This run uses the ASAP7 PDK with modified .lib files. The gates' delay, capacitance and power values were changed, so the results differ from those of the original ASAP7. The other PDK files (.lef, .gds, wire RC) are unchanged.

<file path="config.mk">
export PLATFORM = asap7
export DESIGN_NAME = jk_cmd_sequencer
export DESIGN_NICKNAME = d
export VERILOG_FILES = /design/src/rtl/jk_cmd_sequencer.sv
export SDC_FILE = /design/constraint.sdc
export NUM_CORES = 1
export LEC_CHECK = 0
export BUFFER_PORTS_ARGS = -buffer_cell BUFx2_ASAP7_75t_R
export CORE_UTILIZATION = 45
export CORNER = TC
export DETAILED_ROUTE_END_ITERATION = 10
export GPL_TIMING_DRIVEN = 0
export SYNTH_ARGS = -nofsm -noshare
export SYNTH_HDL_FRONTEND = slang
export SYNTH_SLANG_ARGS = --single-unit
export TC_NLDM_LIB_FILES = /design/modified/asap7sc7p5t_AO_RVT_TT_nldm_211120.lib /design/modified/asap7sc7p5t_INVBUF_RVT_TT_nldm_220122.lib /design/modified/asap7sc7p5t_OA_RVT_TT_nldm_211120.lib /design/modified/asap7sc7p5t_SIMPLE_RVT_TT_nldm_211120.lib /design/modified/asap7sc7p5t_SEQ_RVT_TT_nldm_220123.lib
</file>
<file path="constraint.sdc">
# times in ps, capacitances in fF
create_clock -name CLK -period 480 [get_ports CLK]
set_input_delay 48 -clock CLK [delete_from_list [all_inputs] [get_ports CLK]]
set_output_delay 48 -clock CLK [all_outputs]
set_load 5 [all_outputs]
</file>
<file path="src/rtl/jk_cmd_sequencer.sv">
// Command sequencer that drives a downstream JK flip-flop from a small command FIFO,
// models the expected Q and counts mismatches against the observed Q.
module jk_cmd_sequencer #(
    parameter int unsigned DEPTH = 4
) (
    input  logic       CLK,
    input  logic       Reset,
    input  logic       cmd_valid,
    input  logic [1:0] cmd_jk,
    input  logic [3:0] cmd_len,
    output logic       cmd_ready,
    input  logic       flush,
    output logic       J,
    output logic       K,
    input  logic       Q_obs,
    output logic       exp_q,
    output logic       busy,
    output logic       err,
    output logic [7:0] err_cnt
);

    localparam int unsigned AW = (DEPTH > 1) ? $clog2(DEPTH) : 1;
    localparam int unsigned CW = AW + 1;
    localparam int unsigned EW = 6;

    typedef enum logic {
        IDLE  = 1'b0,
        DRIVE = 1'b1
    } state_t;

    state_t        state_q, state_d;
    logic [EW-1:0] mem [DEPTH];
    logic [AW-1:0] wr_ptr, rd_ptr;
    logic [CW-1:0] count;
    logic [3:0]    rem_q, rem_d;
    logic          j_q, k_q, j_d, k_d;
    logic          pop, push, empty, full;
    logic [EW-1:0] head;

    assign empty     = (count == '0);
    assign full      = (count == CW'(DEPTH));
    assign push      = cmd_valid && !full && !flush;
    assign head      = mem[rd_ptr];
    assign cmd_ready = !full;
    assign busy      = (state_q == DRIVE) || !empty;
    assign J         = j_q;
    assign K         = k_q;

    // State register
    always_ff @(posedge CLK or negedge Reset) begin
        if (!Reset) state_q <= IDLE;
        else        state_q <= state_d;
    end

    // Next-state logic
    always_comb begin
        state_d = state_q;
        if (flush) begin
            state_d = IDLE;
        end else begin
            case (state_q)
                IDLE:    if (!empty) state_d = DRIVE;
                DRIVE:   if (rem_q == 4'd0 && empty) state_d = IDLE;
                default: state_d = IDLE;
            endcase
        end
    end

    // Output / datapath next values; a finished command pops the next one with no bubble
    always_comb begin
        pop   = 1'b0;
        j_d   = j_q;
        k_d   = k_q;
        rem_d = rem_q;
        if (flush) begin
            j_d   = 1'b0;
            k_d   = 1'b0;
            rem_d = 4'd0;
        end else begin
            case (state_q)
                IDLE: begin
                    j_d = 1'b0;
                    k_d = 1'b0;
                    if (!empty) begin
                        pop   = 1'b1;
                        j_d   = head[5];
                        k_d   = head[4];
                        rem_d = head[3:0];
                    end
                end
                DRIVE: begin
                    if (rem_q != 4'd0) begin
                        rem_d = rem_q - 4'd1;
                    end else if (!empty) begin
                        pop   = 1'b1;
                        j_d   = head[5];
                        k_d   = head[4];
                        rem_d = head[3:0];
                    end else begin
                        j_d = 1'b0;
                        k_d = 1'b0;
                    end
                end
                default: begin
                    j_d = 1'b0;
                    k_d = 1'b0;
                end
            endcase
        end
    end

    // Drive registers and FIFO pointers
    always_ff @(posedge CLK or negedge Reset) begin
        if (!Reset) begin
            j_q    <= 1'b0;
            k_q    <= 1'b0;
            rem_q  <= 4'd0;
            wr_ptr <= '0;
            rd_ptr <= '0;
            count  <= '0;
        end else begin
            j_q   <= j_d;
            k_q   <= k_d;
            rem_q <= rem_d;
            if (flush) begin
                wr_ptr <= '0;
                rd_ptr <= '0;
                count  <= '0;
            end else begin
                if (push) wr_ptr <= wr_ptr + AW'(1);
                if (pop)  rd_ptr <= rd_ptr + AW'(1);
                case ({push, pop})
                    2'b10:   count <= count + CW'(1);
                    2'b01:   count <= count - CW'(1);
                    default: count <= count;
                endcase
            end
        end
    end

    // FIFO storage needs no reset; validity is tracked by count
    always_ff @(posedge CLK) begin
        if (push) mem[wr_ptr] <= {cmd_jk, cmd_len};
    end

    // Expected-Q model (uses pre-edge J,K even on flush) and mismatch tracking
    always_ff @(posedge CLK or negedge Reset) begin
        if (!Reset) begin
            exp_q   <= 1'b0;
            err     <= 1'b0;
            err_cnt <= 8'd0;
        end else begin
            case ({j_q, k_q})
                2'b01:   exp_q <= 1'b0;
                2'b10:   exp_q <= 1'b1;
                2'b11:   exp_q <= ~exp_q;
                default: exp_q <= exp_q;
            endcase
            if (!flush && (Q_obs != exp_q)) begin
                err <= 1'b1;
                if (err_cnt != 8'hFF) err_cnt <= err_cnt + 8'd1;
            end
        end
    end

endmodule
</file>
<file path="asap7_excerpts/config.mk">
# Some lines of asap7/config.mk
# The design's config.mk overrides what is set with ?=.
export DONT_USE_CELLS          = *x1p*_ASAP7* *xp*_ASAP7*
export DONT_USE_CELLS          += SDF* ICG*
export PLACE_DENSITY ?= 0.60
export MIN_ROUTING_LAYER       ?= M2
export MIN_CLK_ROUTING_LAYER   ?= M4
export MAX_ROUTING_LAYER       ?= M7
</file>
<file path="asap7_excerpts/tech.lef">
# Some lines of asap7/lef/asap7_tech_1x_201209.lef
LAYER M2
  TYPE ROUTING ;
  DIRECTION HORIZONTAL ;
  WIDTH 0.018 ;
  PITCH 0.045 0.036 ;
END M2
LAYER M3
  TYPE ROUTING ;
  DIRECTION VERTICAL ;
  PITCH 0.036 ;
  WIDTH 0.018 ;
END M3
LAYER M4
  TYPE ROUTING ;
  DIRECTION HORIZONTAL ;
  PITCH 0.048 ;
  WIDTH 0.024 ;
END M4
LAYER M5
  TYPE ROUTING ;
  DIRECTION VERTICAL ;
  PITCH 0.048 ;
  WIDTH 0.024 ;
END M5
LAYER M6
  TYPE ROUTING ;
  DIRECTION HORIZONTAL ;
  PITCH 0.064 ;
  WIDTH 0.032 ;
END M6
LAYER M7
  TYPE ROUTING ;
  DIRECTION VERTICAL ;
  PITCH 0.064 ;
  WIDTH 0.032 ;
  TYPE ROUTING ;
  DIRECTION VERTICAL ;
END M7
# Some lines of asap7/lef/asap7sc7p5t_28_R_1x_220121a.lef
SITE asap7sc7p5t
  CLASS CORE ;
  SIZE 0.054 BY 0.270 ;
END asap7sc7p5t
</file>
<file path="asap7_excerpts/setRC.tcl">
# Some lines of asap7/setRC.tcl
# kohm/um and fF/um, for estimates until the routed wires are extracted.
set_layer_rc -layer M2 -resistance 4.62311E-02 -capacitance 1.84542E-01
set_layer_rc -layer M3 -resistance 3.63251E-02 -capacitance 1.53955E-01
set_layer_rc -layer M4 -resistance 2.03083E-02 -capacitance 1.89434E-01
set_layer_rc -layer M5 -resistance 1.93005E-02 -capacitance 1.71593E-01
set_layer_rc -layer M6 -resistance 1.18619E-02 -capacitance 1.76146E-01
set_layer_rc -layer M7 -resistance 1.25311E-02 -capacitance 1.47030E-01
set_wire_rc -signal -resistance 3.23151E-02 -capacitance 1.73323E-01
set_wire_rc -clock -resistance 5.13971E-02 -capacitance 1.44549E-01
</file>
<file path="asap7_excerpts/modified/cells.lib">
/* modified .lib (not the original values) */
/* An excerpt, not the whole library; the values are the modified ones that the flow read. Cells:
   for some kinds of gate, the type with the most total area after synthesis (run 1). Some cells of
   the worst setup path after synthesis (run 1) are included. Some of that path's arcs have their
   delay table, with only the index points near the path's slews and loads. Where several tables fit
   an arc's edges, the slowest sets its delay; tables that set no delay on this path are left out.
   Further tables are examples, with their first few index points only. Units and nominal
   conditions, the same in each file, are given once. Everything else is left out. */
/* /design/modified/asap7sc7p5t_AO_RVT_TT_nldm_211120.lib (modified) */
library (asap7sc7p5t_AO_RVT_TT_nldm_211120) {
  delay_model : table_lookup;
  capacitive_load_unit (1,ff);
  leakage_power_unit : "1pW";
  time_unit : "1ps";
  voltage_unit : "1V";
  nom_voltage : 0.7;
  lu_table_template (delay_template_7x7_x1) {
    variable_1 : input_net_transition;
    variable_2 : total_output_net_capacitance;
  }
  cell (AO21x1_ASAP7_75t_R) {
    area : 0.08748;
    leakage_power () {
      value : 123.76;
    }
    pin (Y) {
      direction : output;
      function : "(A1 * A2) + (B)";
      max_capacitance : 46.08;
      timing () {
        related_pin : "A1";
        timing_sense : positive_unate;
        timing_type : combinational;
        cell_rise (delay_template_7x7_x1) {
          index_1 ("5, 10, 20");
          index_2 ("0.72, 1.44, 2.88");
          values ( \
            "13.6311, 16.3065, 21.1681", \
            "14.5368, 17.211, 22.068", \
            "16.2006, 18.8775, 23.7445" \
          );
        }
      }
    }
    pin (A1) {
      direction : input;
      capacitance : 0.772875;
    }
    pin (A2) {
      direction : input;
      capacitance : 0.792328;
    }
    pin (B) {
      direction : input;
      capacitance : 0.793324;
    }
  }
}
/* /design/modified/asap7sc7p5t_INVBUF_RVT_TT_nldm_220122.lib (modified) */
library (asap7sc7p5t_INVBUF_RVT_TT_nldm_211120) {
  lu_table_template (delay_template_7x7_x1) {
    variable_1 : input_net_transition;
    variable_2 : total_output_net_capacitance;
  }
  power_lut_template (power_template_7x7_x1) {
    variable_1 : input_transition_time;
    variable_2 : total_output_net_capacitance;
  }
  cell (BUFx2_ASAP7_75t_R) {
    area : 0.0729;
    leakage_power () {
      value : 171.897;
    }
    pin (Y) {
      direction : output;
      function : "A";
      max_capacitance : 92.16;
      timing () {
        related_pin : "A";
        timing_sense : positive_unate;
        timing_type : combinational;
        cell_rise (delay_template_7x7_x1) {
          index_1 ("5, 10");
          index_2 ("1.44, 2.88, 5.76");
          values ( \
            "21.938, 26.2332, 33.9731", \
            "24.2409, 28.4458, 36.3276" \
          );
        }
      }
    }
    pin (A) {
      direction : input;
      capacitance : 0.753333;
    }
  }
  cell (INVx1_ASAP7_75t_R) {
    area : 0.04374;
    leakage_power () {
      value : 81.8541;
    }
    pin (Y) {
      direction : output;
      function : "!A";
      max_capacitance : 46.08;
      timing () {
        related_pin : "A";
        timing_sense : negative_unate;
        timing_type : combinational;
        cell_rise (delay_template_7x7_x1) {
          index_1 ("5, 10");
          index_2 ("0.72, 1.44");
          values ( \
            "4.90408, 6.98729", \
            "6.17655, 8.24729" \
          );
        }
      }
      internal_power () {
        related_pin : "A";
        rise_power (power_template_7x7_x1) {
          index_1 ("5, 10");
          index_2 ("0.72, 1.44, 2.88");
          values ( \
            "0.0887505, 0.0910726, 0.0926414", \
            "0.084853, 0.0870437, 0.0877146" \
          );
        }
      }
    }
    pin (A) {
      direction : input;
      capacitance : 0.588932;
    }
  }
}
/* /design/modified/asap7sc7p5t_OA_RVT_TT_nldm_211120.lib (modified) */
library (asap7sc7p5t_OA_RVT_TT_nldm_211120) {
  lu_table_template (delay_template_7x7_x1) {
    variable_1 : input_net_transition;
    variable_2 : total_output_net_capacitance;
  }
  power_lut_template (power_template_7x7_x1) {
    variable_1 : input_transition_time;
    variable_2 : total_output_net_capacitance;
  }
  cell (OA21x2_ASAP7_75t_R) {
    area : 0.10206;
    leakage_power () {
      value : 229.39;
    }
    pin (Y) {
      direction : output;
      function : "(A1 * B) + (A2 * B)";
      max_capacitance : 92.16;
      timing () {
        related_pin : "A2";
        timing_sense : positive_unate;
        timing_type : combinational;
        cell_rise (delay_template_7x7_x1) {
          index_1 ("20, 40, 80");
          index_2 ("1.44, 2.88, 5.76");
          values ( \
            "25.5831, 29.3647, 35.8456", \
            "31.0671, 34.9004, 41.4294", \
            "38.2723, 42.1349, 48.7164" \
          );
        }
      }
      internal_power () {
        related_pin : "B";
        when : "(!A1 * A2)";
        rise_power (power_template_7x7_x1) {
          index_1 ("5, 10");
          index_2 ("1.44, 2.88");
          values ( \
            "0.104696, 0.109755", \
            "0.102464, 0.10737" \
          );
        }
      }
    }
    pin (A1) {
      direction : input;
      capacitance : 0.593512;
    }
    pin (A2) {
      direction : input;
      capacitance : 0.625833;
    }
    pin (B) {
      direction : input;
      capacitance : 0.61274;
    }
  }
}
/* /design/modified/asap7sc7p5t_SIMPLE_RVT_TT_nldm_211120.lib (modified) */
library (asap7sc7p5t_SIMPLE_RVT_TT_nldm_211120) {
  lu_table_template (delay_template_7x7_x1) {
    variable_1 : input_net_transition;
    variable_2 : total_output_net_capacitance;
  }
  cell (AND2x4_ASAP7_75t_R) {
    area : 0.1458;
    pin (Y) {
      direction : output;
      function : "(A * B)";
      max_capacitance : 184.32;
      timing () {
        related_pin : "B";
        timing_sense : positive_unate;
        timing_type : combinational;
        cell_fall (delay_template_7x7_x1) {
          index_1 ("10, 20");
          index_2 ("2.88, 5.76");
          values ( \
            "26.5376, 30.6146", \
            "31.3684, 35.4367" \
          );
        }
      }
    }
    pin (A) {
      direction : input;
      capacitance : 1.46263;
    }
    pin (B) {
      direction : input;
      capacitance : 1.41058;
    }
  }
  cell (AND4x1_ASAP7_75t_R) {
    area : 0.10206;
    leakage_power () {
      value : 136.349;
    }
    pin (Y) {
      direction : output;
      function : "(A * B * C * D)";
      max_capacitance : 46.08;
    }
    pin (A) {
      direction : input;
      capacitance : 0.850307;
    }
    pin (B) {
      direction : input;
      capacitance : 0.790105;
    }
    pin (C) {
      direction : input;
      capacitance : 0.785505;
    }
    pin (D) {
      direction : input;
      capacitance : 0.811924;
    }
  }
  cell (AND4x2_ASAP7_75t_R) {
    area : 0.11664;
    pin (Y) {
      direction : output;
      function : "(A * B * C * D)";
      max_capacitance : 92.16;
      timing () {
        related_pin : "A";
        timing_sense : positive_unate;
        timing_type : combinational;
        cell_rise (delay_template_7x7_x1) {
          index_1 ("40, 80");
          index_2 ("5.76, 11.52, 23.04");
          values ( \
            "72.5834, 89.9377, 121.497", \
            "84.8404, 102.384, 134.031" \
          );
        }
      }
    }
    pin (A) {
      direction : input;
      capacitance : 0.849566;
    }
    pin (B) {
      direction : input;
      capacitance : 0.788152;
    }
    pin (C) {
      direction : input;
      capacitance : 0.784617;
    }
    pin (D) {
      direction : input;
      capacitance : 0.809117;
    }
  }
  cell (NAND2x1_ASAP7_75t_R) {
    area : 0.08748;
    leakage_power () {
      value : 74.8131;
    }
    pin (Y) {
      direction : output;
      function : "(!A) + (!B)";
      max_capacitance : 46.08;
      timing () {
        related_pin : "A";
        timing_sense : negative_unate;
        timing_type : combinational;
        cell_rise (delay_template_7x7_x1) {
          index_1 ("5, 10, 20");
          index_2 ("0.72, 1.44");
          values ( \
            "7.78283, 10.006", \
            "9.06937, 11.3655", \
            "11.813, 14.0659" \
          );
        }
      }
    }
    pin (A) {
      direction : input;
      capacitance : 1.0991;
    }
    pin (B) {
      direction : input;
      capacitance : 1.09927;
    }
  }
  cell (NOR2x1_ASAP7_75t_R) {
    area : 0.08748;
    leakage_power () {
      value : 59.0852;
    }
    pin (Y) {
      direction : output;
      function : "(!A * !B)";
      max_capacitance : 46.08;
      timing () {
        related_pin : "A";
        timing_sense : negative_unate;
        timing_type : combinational;
        cell_rise (delay_template_7x7_x1) {
          index_1 ("5, 10, 20");
          index_2 ("0.72, 1.44, 2.88");
          values ( \
            "11.5852, 15.0874, 21.9867", \
            "13.4621, 16.9919, 23.9271", \
            "16.4421, 20.3699, 27.3423" \
          );
        }
      }
    }
    pin (A) {
      direction : input;
      capacitance : 0.971319;
    }
    pin (B) {
      direction : input;
      capacitance : 0.986665;
    }
  }
  cell (OR4x1_ASAP7_75t_R) {
    area : 0.10206;
    leakage_power () {
      value : 96.8213;
    }
    pin (Y) {
      direction : output;
      function : "(A) + (B) + (C) + (D)";
      max_capacitance : 46.08;
      timing () {
        related_pin : "A";
        timing_sense : positive_unate;
        timing_type : combinational;
        cell_rise (delay_template_7x7_x1) {
          index_1 ("5, 10");
          index_2 ("0.72, 1.44");
          values ( \
            "9.58251, 11.7592", \
            "10.7859, 12.9522" \
          );
        }
      }
    }
    pin (A) {
      direction : input;
      capacitance : 0.810798;
    }
    pin (B) {
      direction : input;
      capacitance : 0.750523;
    }
    pin (C) {
      direction : input;
      capacitance : 0.744977;
    }
    pin (D) {
      direction : input;
      capacitance : 0.771436;
    }
  }
  cell (TIEHIx1_ASAP7_75t_R) {
    area : 0.04374;
    leakage_power () {
      value : 1.13988;
    }
    pin (H) {
      direction : output;
      function : "1";
    }
  }
  cell (XNOR2x2_ASAP7_75t_R) {
    area : 0.16038;
    leakage_power () {
      value : 309.863;
    }
    pin (Y) {
      direction : output;
      function : "(A * B) + (!A * !B)";
      max_capacitance : 92.16;
      timing () {
        related_pin : "B";
        timing_sense : negative_unate;
        timing_type : combinational;
        when : "!A";
        cell_fall (delay_template_7x7_x1) {
          index_1 ("10, 20, 40, 80");
          index_2 ("1.44, 2.88, 5.76");
          values ( \
            "30.2711, 33.3486, 38.4032", \
            "32.5025, 35.6005, 40.6484", \
            "35.8375, 38.9315, 43.9753", \
            "40.6224, 43.6941, 48.7224" \
          );
        }
      }
    }
    pin (A) {
      direction : input;
      capacitance : 0.904569;
    }
    pin (B) {
      direction : input;
      capacitance : 0.874524;
    }
  }
}
/* /design/modified/asap7sc7p5t_SEQ_RVT_TT_nldm_220123.lib (modified) */
library (asap7sc7p5t_SEQ_RVT_TT_nldm_220123) {
  lu_table_template (delay_template_7x7) {
    variable_1 : input_net_transition;
    variable_2 : total_output_net_capacitance;
  }
  power_lut_template (passive_power_template_7x1) {
    variable_1 : input_transition_time;
  }
  cell (DFFASRHQNx1_ASAP7_75t_R) {
    area : 0.37908;
    leakage_power () {
      value : 331.838;
    }
    pin (QN) {
      direction : output;
      function : "IQN";
      max_capacitance : 46.08;
      timing () {
        related_pin : "CLK";
        timing_sense : non_unate;
        timing_type : rising_edge;
        cell_rise (delay_template_7x7) {
          index_1 ("5, 10");
          index_2 ("2.88, 5.76, 11.52");
          values ( \
            "50.7012, 61.7048, 80.6419", \
            "52.0497, 63.054, 81.9913" \
          );
        }
      }
    }
    pin (CLK) {
      direction : input;
      capacitance : 0.55085;
      internal_power () {
        when : "(!D * !RESETN * !SETN * !QN)";
        rise_power (passive_power_template_7x1) {
          index_1 ("5, 10");
          values ( \
            "0.250993, 0.248262" \
          );
        }
      }
    }
    pin (D) {
      direction : input;
      capacitance : 0.668398;
    }
    pin (RESETN) {
      direction : input;
      capacitance : 0.88035;
    }
    pin (SETN) {
      direction : input;
      capacitance : 1.28455;
    }
    ff (IQN,IQNN) {
      clear : "!SETN";
      clocked_on : "CLK";
      next_state : "!D";
      preset : "!RESETN";
    }
  }
}
</file>
The following results are with the modified .lib, not the original.
Word level (Yosys, flattened, before mapping). Memory sizes are Yosys's and may differ from the RTL's. Cells that the tools add are included.

Bits in registers: 24. Memory bits (writable): 24. Input bits: 11. Word-level logic and storage cells: 72. Memories kept: 1.

Memory list: mem (words 4, bits a word 6, read ports 1, clocked after Yosys merged registers in 0, wr ports 1, RTL line 32) `logic [EW-1:0] mem [DEPTH];`.

$add $sub $neg: 6. Equal/unequal tests: 9. Muxes and demuxes: 28. Bitwise gates (word level): 2. Reduce and logical (&&, ||, !) cells: 16.

Operators by type and width (number): 1-bit 2-to-1 mux (13); 4-bit 2-to-1 mux (3); 8-bit by 1-bit adder with 8-bit output, second input constant (1); 2-bit 2-to-1 mux (4); 8-bit inequality test, second input constant (1); 1-bit one-hot mux with 2 select lines (4); 4-bit one-hot mux with 2 select lines (1); 2-bit == test, second input constant (3); 3-bit one-hot mux with 2 select lines (1); 3-bit nonzero test (2); 2-bit by 1-bit adder with 2-bit output, second input constant (2); 2-bit by 1-bit == test with 1-bit output, second input constant (2); 1-bit logical AND (4); 4-bit zero test (1); 2-bit nonzero test (2); 4-bit nonzero test (1); 4-bit by 1-bit subtractor with 4-bit output, second input constant (1); 3-bit by 1-bit adder with 3-bit output, second input constant (1); 3-bit == test, second input constant (1); 1-bit zero test (3); 3-bit zero test (1); 3-bit 2-to-1 mux (1); 3-bit inequality test, second input constant (1); 1-bit one-hot mux with 3 select lines (1); 5 further kinds (6).

Depth between registers and ports, before layout. Gate-level depths: netlist (run 1).

Depth after elaboration: 8. Gate-level depth with buffers: 6. Mapped depth without buffers: 4.

Worst setup path after synthesis (run 1). Ideal clock, no wire load.

Path kind: register to register. Start point: register rem_q[0]. End point: register rd_ptr[0]. Setup time: 6.6 ps. Arrival time: 228.6 ps. Required time: 473.4 ps. Setup slack: 244.8 ps. Cell stages (with the launch flop): 5. Path buffers: 0. Cells stage by stage: DFFASRHQNx1 -> AND4x2 -> OA21x2 -> XNOR2x2 -> AND2x4.

Longest elaborated chain between the ends: 5.

RTL lines: start, declared (RTL line 35) `logic [3:0] rem_q, rem_d;`; start signal, assigned (RTL line 124) `rem_q <= rem_d;`; 4-bit nonzero test (RTL line 92) `if (rem_q != 4'd0) begin`; 1-bit 2-to-1 mux (RTL line 92); 1-bit one-hot mux with 2 select lines (RTL line 80) `case (state_q)`; 1-bit 2-to-1 mux (RTL line 75) `if (flush) begin`; 2-bit nonzero test (no line); end signal, assigned (RTL line 131) `if (pop) rd_ptr <= rd_ptr + AW'(1);`; end, declared (RTL line 33) `logic [AW-1:0] wr_ptr, rd_ptr;`.

Every way passes these cells. A chain may end at the register's enable or synchronous reset.

Worst setup path in the final report (run 1).
Start point: register count[2]. End point: output busy.

Longest elaborated chain between the ends: 3.

RTL lines: start, declared (RTL line 34) `logic [CW-1:0] count;`; start signal, assigned (RTL line 133) `2'b10: count <= count + CW'(1);`; start signal, assigned (RTL line 134) `2'b01: count <= count - CW'(1);`; start signal, assigned (RTL line 135) `default: count <= count;`; 3-bit zero test (RTL line 40) `assign empty = (count == '0);`; 1-bit zero test; 1-bit logical OR (RTL line 45) `assign busy = (state_q == DRIVE) || !empty;`; end, declared (RTL line 17) `output logic busy,`.

Every way passes these cells.

Cells and area after synthesis (run 1), for the excerpt's cell types.
Instances and area: DFFASRHQNx1 (number 24, area of all instances 9.098 µm²); OA21x2 (number 25, area of all instances 2.552 µm²); INVx1 (number 45, area of all instances 1.968 µm²); AO21x1 (number 20, area of all instances 1.750 µm²); XNOR2x2 (number 10, area of all instances 1.604 µm²); NAND2x1 (number 16, area of all instances 1.400 µm²); AND4x1 (number 13, area of all instances 1.327 µm²); OR4x1 (number 11, area of all instances 1.123 µm²); BUFx2 (number 8, area of all instances 0.583 µm²); NOR2x1 (number 4, area of all instances 0.350 µm²); AND2x4 (number 1, area of all instances 0.146 µm²); AND4x2 (number 1, area of all instances 0.117 µm²); TIEHIx1 (number 1, area of all instances 0.044 µm²); other types (18) (number 104, area of all instances 15.921 µm²); all cells (number 283, area of all instances 37.981 µm²).

Slew, load and delay along the worst setup path after synthesis (run 1). Ideal clock, no wire load.

Path kind: register to register. Clock arrival at the launching flip-flop: 0.0 ps.

Arcs: DFFASRHQNx1 (pins CLK->QN, transitions rise->rise, input transition 0.0 ps, fanout 6, output load 4.80 fF, arc delay 56.7 ps, arrival at the output 56.7 ps); AND4x2 (pins A->Y, transitions rise->rise, input transition 43.1 ps, fanout 8, output load 6.19 fF, arc delay 74.8 ps, arrival at the output 131.5 ps); OA21x2 (pins A2->Y, transitions rise->rise, input transition 50.4 ps, fanout 4, output load 4.33 fF, arc delay 40.1 ps, arrival at the output 171.6 ps); XNOR2x2 (pins B->Y, transitions rise->fall, input transition 25.6 ps, fanout 1, output load 1.41 fF, arc delay 33.4 ps, arrival at the output 205.0 ps); AND2x4 (pins B->Y, transitions fall->fall, input transition 10.4 ps, fanout 1, output load 0.66 fF, arc delay 23.6 ps, arrival at the output 228.6 ps).

Arrival time: 228.6 ps. Required time: 473.4 ps. Setup slack: 244.8 ps.

The following results are with the modified .lib, not the original.
==> run summary, run 1 <==
Place WS: 205 ps
RD Place Congestion: 0.552
cells after synthesis: 283
GRT M4 Usage: 0.0208
Port Buffers: 24
die width: 11.2 um
Initial DRC Count: 42
CP startpoint kind: flop
crit path time final: 327 ps
Pleak: 39.7 nW
mean number of vias per cell: 6.49
R2R Path Start: rem_q[0]$_DFF_PN0_
Seq/Total Area, Yosys: 0.424
GRT Resource Usage Total: 0.0695
FP Rows: 33
CTS root buf: BUFx2
hold slack final: 0.506 ps
post-CTS sizing: 0
Syn Area/Cell: 0.134 sq um
first-pass GRT wire length: 1110 um
Most Used Layer, Global Route: M2
Yosys reg bits: 48
Placed Area: 42.7 sq um
setup_tns: 0 ps
Min-Delay Path Class: primary input to async pin
VDD IR max: 0.00253 V
final setup vio count: 0
Synth Warn #: 1
Crit Path Max Fanout: 10
Final Cell Area: 43.3 sq um
Final Max Tran Viols: 0
Routed Antenna Nets: 0
CTS tree: done
largest area contributor in the netlist: DFFASRHQNx1
clock skew: 8.93 ps
DRT Pass-1 Iters: 2
CP Capture Type: primary output
total power: 0.421 mW
synthesized area: 38.0 sq um
worst skew pair latency: 82 ps
clock buffer depth: 2
io pins: 25
Initial Util: 0.467
drt wl/cell: 1.69 um
share of cells above drive strength 1: 0.337
M3 GRT Util: 0.135
global route overflow: 0
Setup WS post-layout: 153 ps
slew margin rel.: 0.507
NumNets Final: 348
post-synth cell types: 31
WP data arrival: 279 ps
# Post-CTS Setup Buffers: 0
register clock-pin slew on the reported worst setup and hold paths: 60 ps
Post-route DRC: 0
P per Cell Area: 9710 nW/um^2
status: finished clean
Placed Instances: 396
crit path kind: flop to primary output
core area: 81.3 sq um
die area: 125 sq um
die extent in y: 11.2 um
Final Hold Vio Count: 0
commonest register cell after synthesis: DFFHQNx1
WL final: 682 um
clock sinks: 48
grt M2 use: 0.167
fmax: 3060 MHz
# Max-Cap Violations: 0
CP Launch Point: count[2]$_DFFE_PN0P_
Least-Margin Pin Slew: 158 ps
Diodes inserted: 0
vias in the first global route: 2,377
Post-synth ARST share: 0.500
CP required: 432 ps
Final Util: 0.533
RSZ-0062 raised after global routing: false
final non-filler cell total: 404
Area Overhead vs Synth: 14.1%
final period utilization: 0.680
Via Count: 2,622
HPWL after DPL: 533 um
largest cells by area after synthesis: DFFASRHQNx1, DFFHQNx1, OA21x2
post-synth top area share: 0.240
largest net degree at the start of global routing: 25
CTS buffer count: 5
Hold Buf Count CTS: 0
H-tree levels: 2
layout by cell type (no fill, tap or decap), drive strengths merged, types with 14 or more instances in the layout:
master	netlist	layout
NAND2	17	17
DFFHQN	24	24
AO21	20	20
INV	45	47
OA21	25	25
DFFASRHQN	24	24
AND4	14	14
BUF	18	48
OA211	16	16
TIEHI	1	24
logic make-up after synthesis:
group	Yosys count	share of synthesized area
flip-flops	48	0.424
AND/OR/NAND/NOR	82	0.216
XOR/XNOR	11	0.0464
buffers and inverters	63	0.0956
AO/OA/AOI/OAI	78	0.217
other	1	0.00115
final cells by class:
class	count	area (sq um)
clock inverter	2	0.146
buffer	18	1.66
tie	24	1.05
fill	475	38.0
clock buffer	6	0.539
sequential	48	16.1
inverter	45	1.97
tap	66	1.92
timing repair buffer	24	1.75
multi-input combinational	171	18.2
worst paths after layout:
kind | cells after the start | slack [ps] | end
setup / recovery | 4 | 153 | busy
setup reg to reg | 4 | 220 | rd_ptr[0]$_DFFE_PN0P_
max in group asynchronous | 1 | 446 | rd_ptr[1]$_DFFE_PN0P_
hold reg to reg | 2 | 48 | mem[1][1]$_DFFE_PP_
hold / removal | 1 | 0.5 | count[1]$_DFFE_PN0P_
min in group CLK | 3 | 8 | err$_DFFE_PN0P_
where the power goes:
group	switching, mW	internal [mW]
sequential	0.0317	0.153
combinational	0.107	0.0670
clock	0.0435	0.0188
state kept, by name, summed over array words and instances, names as in the netlist:
| register | cells |
|---|---|
| wr_ptr | 2 |
| J | 1 |
| K | 1 |
| rd_ptr | 2 |
| err_cnt | 8 |
| state_q | 1 |
| count | 3 |
| exp_q | 1 |
| rem_q | 4 |
| err | 1 |
| mem | 24 |
metal layers:
layer / vias to the layer above / wire length (um)
M1: 1057 / -
M2: 1463 / 297
M3: 87 / 329
M4: 15 / 40
M5: 0 / 14
M6: 0 / 0
M7: - / 0
Yosys cell counts, drive strengths merged (2+ instances only):
cell       number
OR2             2
OR4            11
DFFASRHQN      24
NOR2            4
NAND2          17
AOI21           5
OA211          16
OA21           25
OAI21          10
OR5             8
BUF            18
AND3            8
AO21           20
OR3            10
XNOR2          10
INV            45
AND2            7
AND4           14
DFFHQN         24
worst max-delay path, stage by stage, from the launching register on:
cell	delay, ps
DFFASRHQNx1	53
BUFx3	40
AND3x1	54
NAND2x1	11
BUFx2	36
Note: power is estimated with default switching activity, not from simulation.
==> run 2: changes to the inputs <==
Settings changed: ABC_AREA set to 1, PLACE_DENSITY set to 0.67.
Clock period 480 ps to 275 ps, I/O delays scaled along.
The following results are with the modified .lib, not the original.
==> run summary, run 2 <==
Top reg by flops: mem
Syn Area/Cell: 0.134 sq um (-0.29%)
RSZ-0062 raised after global routing: true
WP data arrival: 243 ps (-35 ps)
Largest register FFs: 24 (unchanged)
slew margin rel.: 0.712 (+0.206)
share of cells above drive strength 1: 0.287 (-0.0504)
Via Count: 2,536 (-3.3%)
VDD IR max: 0.00546 V (+120%)
biggest regs: mem: 24 flops, err_cnt: 8 flops, rem_q: 4 flops
post-synth top area share: 0.243 (+0.00326)
Least-Margin Pin Slew: 92.1 ps (-65.8 ps)
crit path kind: flop to primary output
first-pass GRT wire length: 1100 um (-1.4%)
die area: 124 sq um (-1.1%)
Synth Warn #: 1 (unchanged)
total power: 1.05 mW (+150%)
Placed Area: 42.1 sq um (-1.4%)
H-tree levels: 2 (unchanged)
post-synth cell types: 30 (-3.2%)
clock sinks: 48 (unchanged)
CTS buffer count: 5 (unchanged)
Final Hold Vio Count: 0 (unchanged)
synthesized area: 37.5 sq um (-1.3%)
multi-input logic area: 18.4 sq um (+1.3%)
cells after synthesis: 280 (-1.1%)
largest area contributor in the netlist: DFFASRHQNx1
Post-route DRC: 0 (unchanged)
fillers: 468 (-1.5%)
Final Util: 0.567 (+0.0335)
CTS tree: done
Pleak: 39.0 nW (-1.9%)
RD Place Congestion: 0.511 (-7.4%)
Worst Reg-to-Reg Cells: 9 (+5)
CP Capture Type: primary output
Routed Antenna Nets: 0 (unchanged)
# Max-Cap Violations: 0 (unchanged)
final setup vio count: 0 (unchanged)
setup_tns: 0 ps (unchanged)
Post-synth ARST share: 0.500 (unchanged)
core area: 80.8 sq um (-0.59%)
Yosys reg bits: 48 (unchanged)
clock buffer depth: 2 (unchanged)
fmax: 3700 MHz
FF-to-FF setup slack: 10 ps (-210 ps)
largest cells by area after synthesis: DFFASRHQNx1, DFFHQNx1, AO21x1
clock skew: 10.0 ps (+1.11 ps)
largest net degree at the start of global routing: 17 (-32%)
commonest register cell after synthesis: DFFHQNx1
CTS root buf: BUFx2
Crit Path Max Fanout: 3 (-7)
hold slack final: 6.91 ps (+6.40 ps)
CP required: 248 ps (-184 ps)
CP Launch Point: count[0]$_DFFE_PN0P_
drt wl/cell: 1.49 um (-12%)
die extent in y: 11.1 um (-0.55%)
mean number of vias per cell: 5.87 (-9.5%)
CP startpoint kind: flop
worst skew pair latency: 87 ps (+5 ps)
Min-Delay Path Class: primary input to flop
Final Cell Area: 45.8 sq um (+5.7%)
Initial Util: 0.464 (-0.00353)
area occupied by registers: 16.1 sq um (unchanged)
P per Cell Area: 22,900 nW/um^2 (+140%)
FP Rows: 33 (unchanged)
R2R Path Start: count[0]$_DFFE_PN0P_
global route overflow: 0 (unchanged)
top cells by count, synth: AO21x1, NAND2x1, NOR2x1, INVx1
NumNets Final: 376 (+8.0%)
status: finished clean
HPWL after DPL: 448 um (-16%)
Placed Instances: 392 (-1.0%)
register clock-pin slew on the reported worst setup and hold paths: 72 ps (+12 ps)
Setup WS post-layout: 4.45 ps (-149 ps)
most common cell in the netlist: AO21x1
final non-filler cell total: 432 (+6.9%)
worst setup path end: cmd_ready
Final Max Tran Viols: 0 (unchanged)
Diodes inserted: 0 (unchanged)
final period utilization: 0.984
Area Overhead vs Synth: 22.2%
RR Endpoint: count[1]$_DFFE_PN0P_
GRT Resource Usage Total: 0.0690 (-0.000515)
die width: 11.1 um (-0.55%)
vias in the first global route: 2,402 (+1.1%)
commonest non-fill, non-tap cell in the layout: AO21x1
Seq/Total Area, Yosys: 0.430 (+0.00577)
Place WS: 19.0 ps (-186 ps)
Port Buffers: 23 (-4.2%)
most frequent cells in the layout: AO21x1, BUFx2, NAND2x1
DRT Pass-1 Iters: 3 (+1)
crit path time final: 271 ps
io pins: 25 (unchanged)
Initial DRC Count: 61 (+45%)
WL final: 645 um (-5.4%)
[run 2: final cells by class]
class | count | share of cell area
timing repair buffer | 55 | 0.0968
buffer | 9 | 0.0264
tie | 24 | 0.0229
clock buffer | 5 | 0.00796
tap | 66 | 0.0420
clock inverter | 3 | 0.0118
sequential | 48 | 0.351
multi-input combinational | 186 | 0.403
inverter | 36 | 0.0379
[run 2: logic make-up after synthesis]
logic type | count (synthesis) | share of synthesized area
buf+inv | 45 | 0.0786
xor+xnor | 8 | 0.0346
other cells | 1 | 0.00117
simple gates | 101 | 0.259
flops | 48 | 0.430
compound gates | 77 | 0.197
[run 2: worst max-delay path, cell delays in order (launching register included)]
cell and delay, ps:
DFFASRHQNx1 71, BUFx6f 34, NAND3x2 19, BUFx6f 30
[run 2: per-layer routing]
layer  track usage  routed length (um)  vias up
M7               0                   0        -
M6               0                   0        0
M5          0.0183                  17        0
M4          0.0206                  43       19
M3           0.138                 312      105
M2           0.159                 272     1372
M1               -                   -     1040
[run 2: report_power, final]
| group | internal [mW] | switching (mW) |
|---|---|---|
| clock network | 0.0249 | 0.0868 |
| logic | 0.211 | 0.338 |
| registers | 0.307 | 0.0813 |
[run 2: worst min path at each step]
stage	from	endpoint	slack [ps]	cells past startpoint
2_1_floorplan	Reset	J$_DFFE_PN0P_	11	0
3_3_place_gp	err$_DFFE_PN0P_	err$_DFFE_PN0P_	43	1
3_5_place_dp	err$_DFFE_PN0P_	err$_DFFE_PN0P_	43	1
4_1_cts	cmd_valid	wr_ptr[0]$_DFFE_PN0P_	6	4
5_1_grt	cmd_jk[1]	mem[0][5]$_DFFE_PP_	4	4
6_report	cmd_valid	wr_ptr[0]$_DFFE_PN0P_	7	4
[run 2: repair_timing]
action                     4_1_cts  5_1_grt
pin swaps                        2        2
hold endpoints to repair        59        0
setup buffers                    7        4
gates resized for setup          6        0
hold buffers                    21        0
setup endpoints to repair        2        2
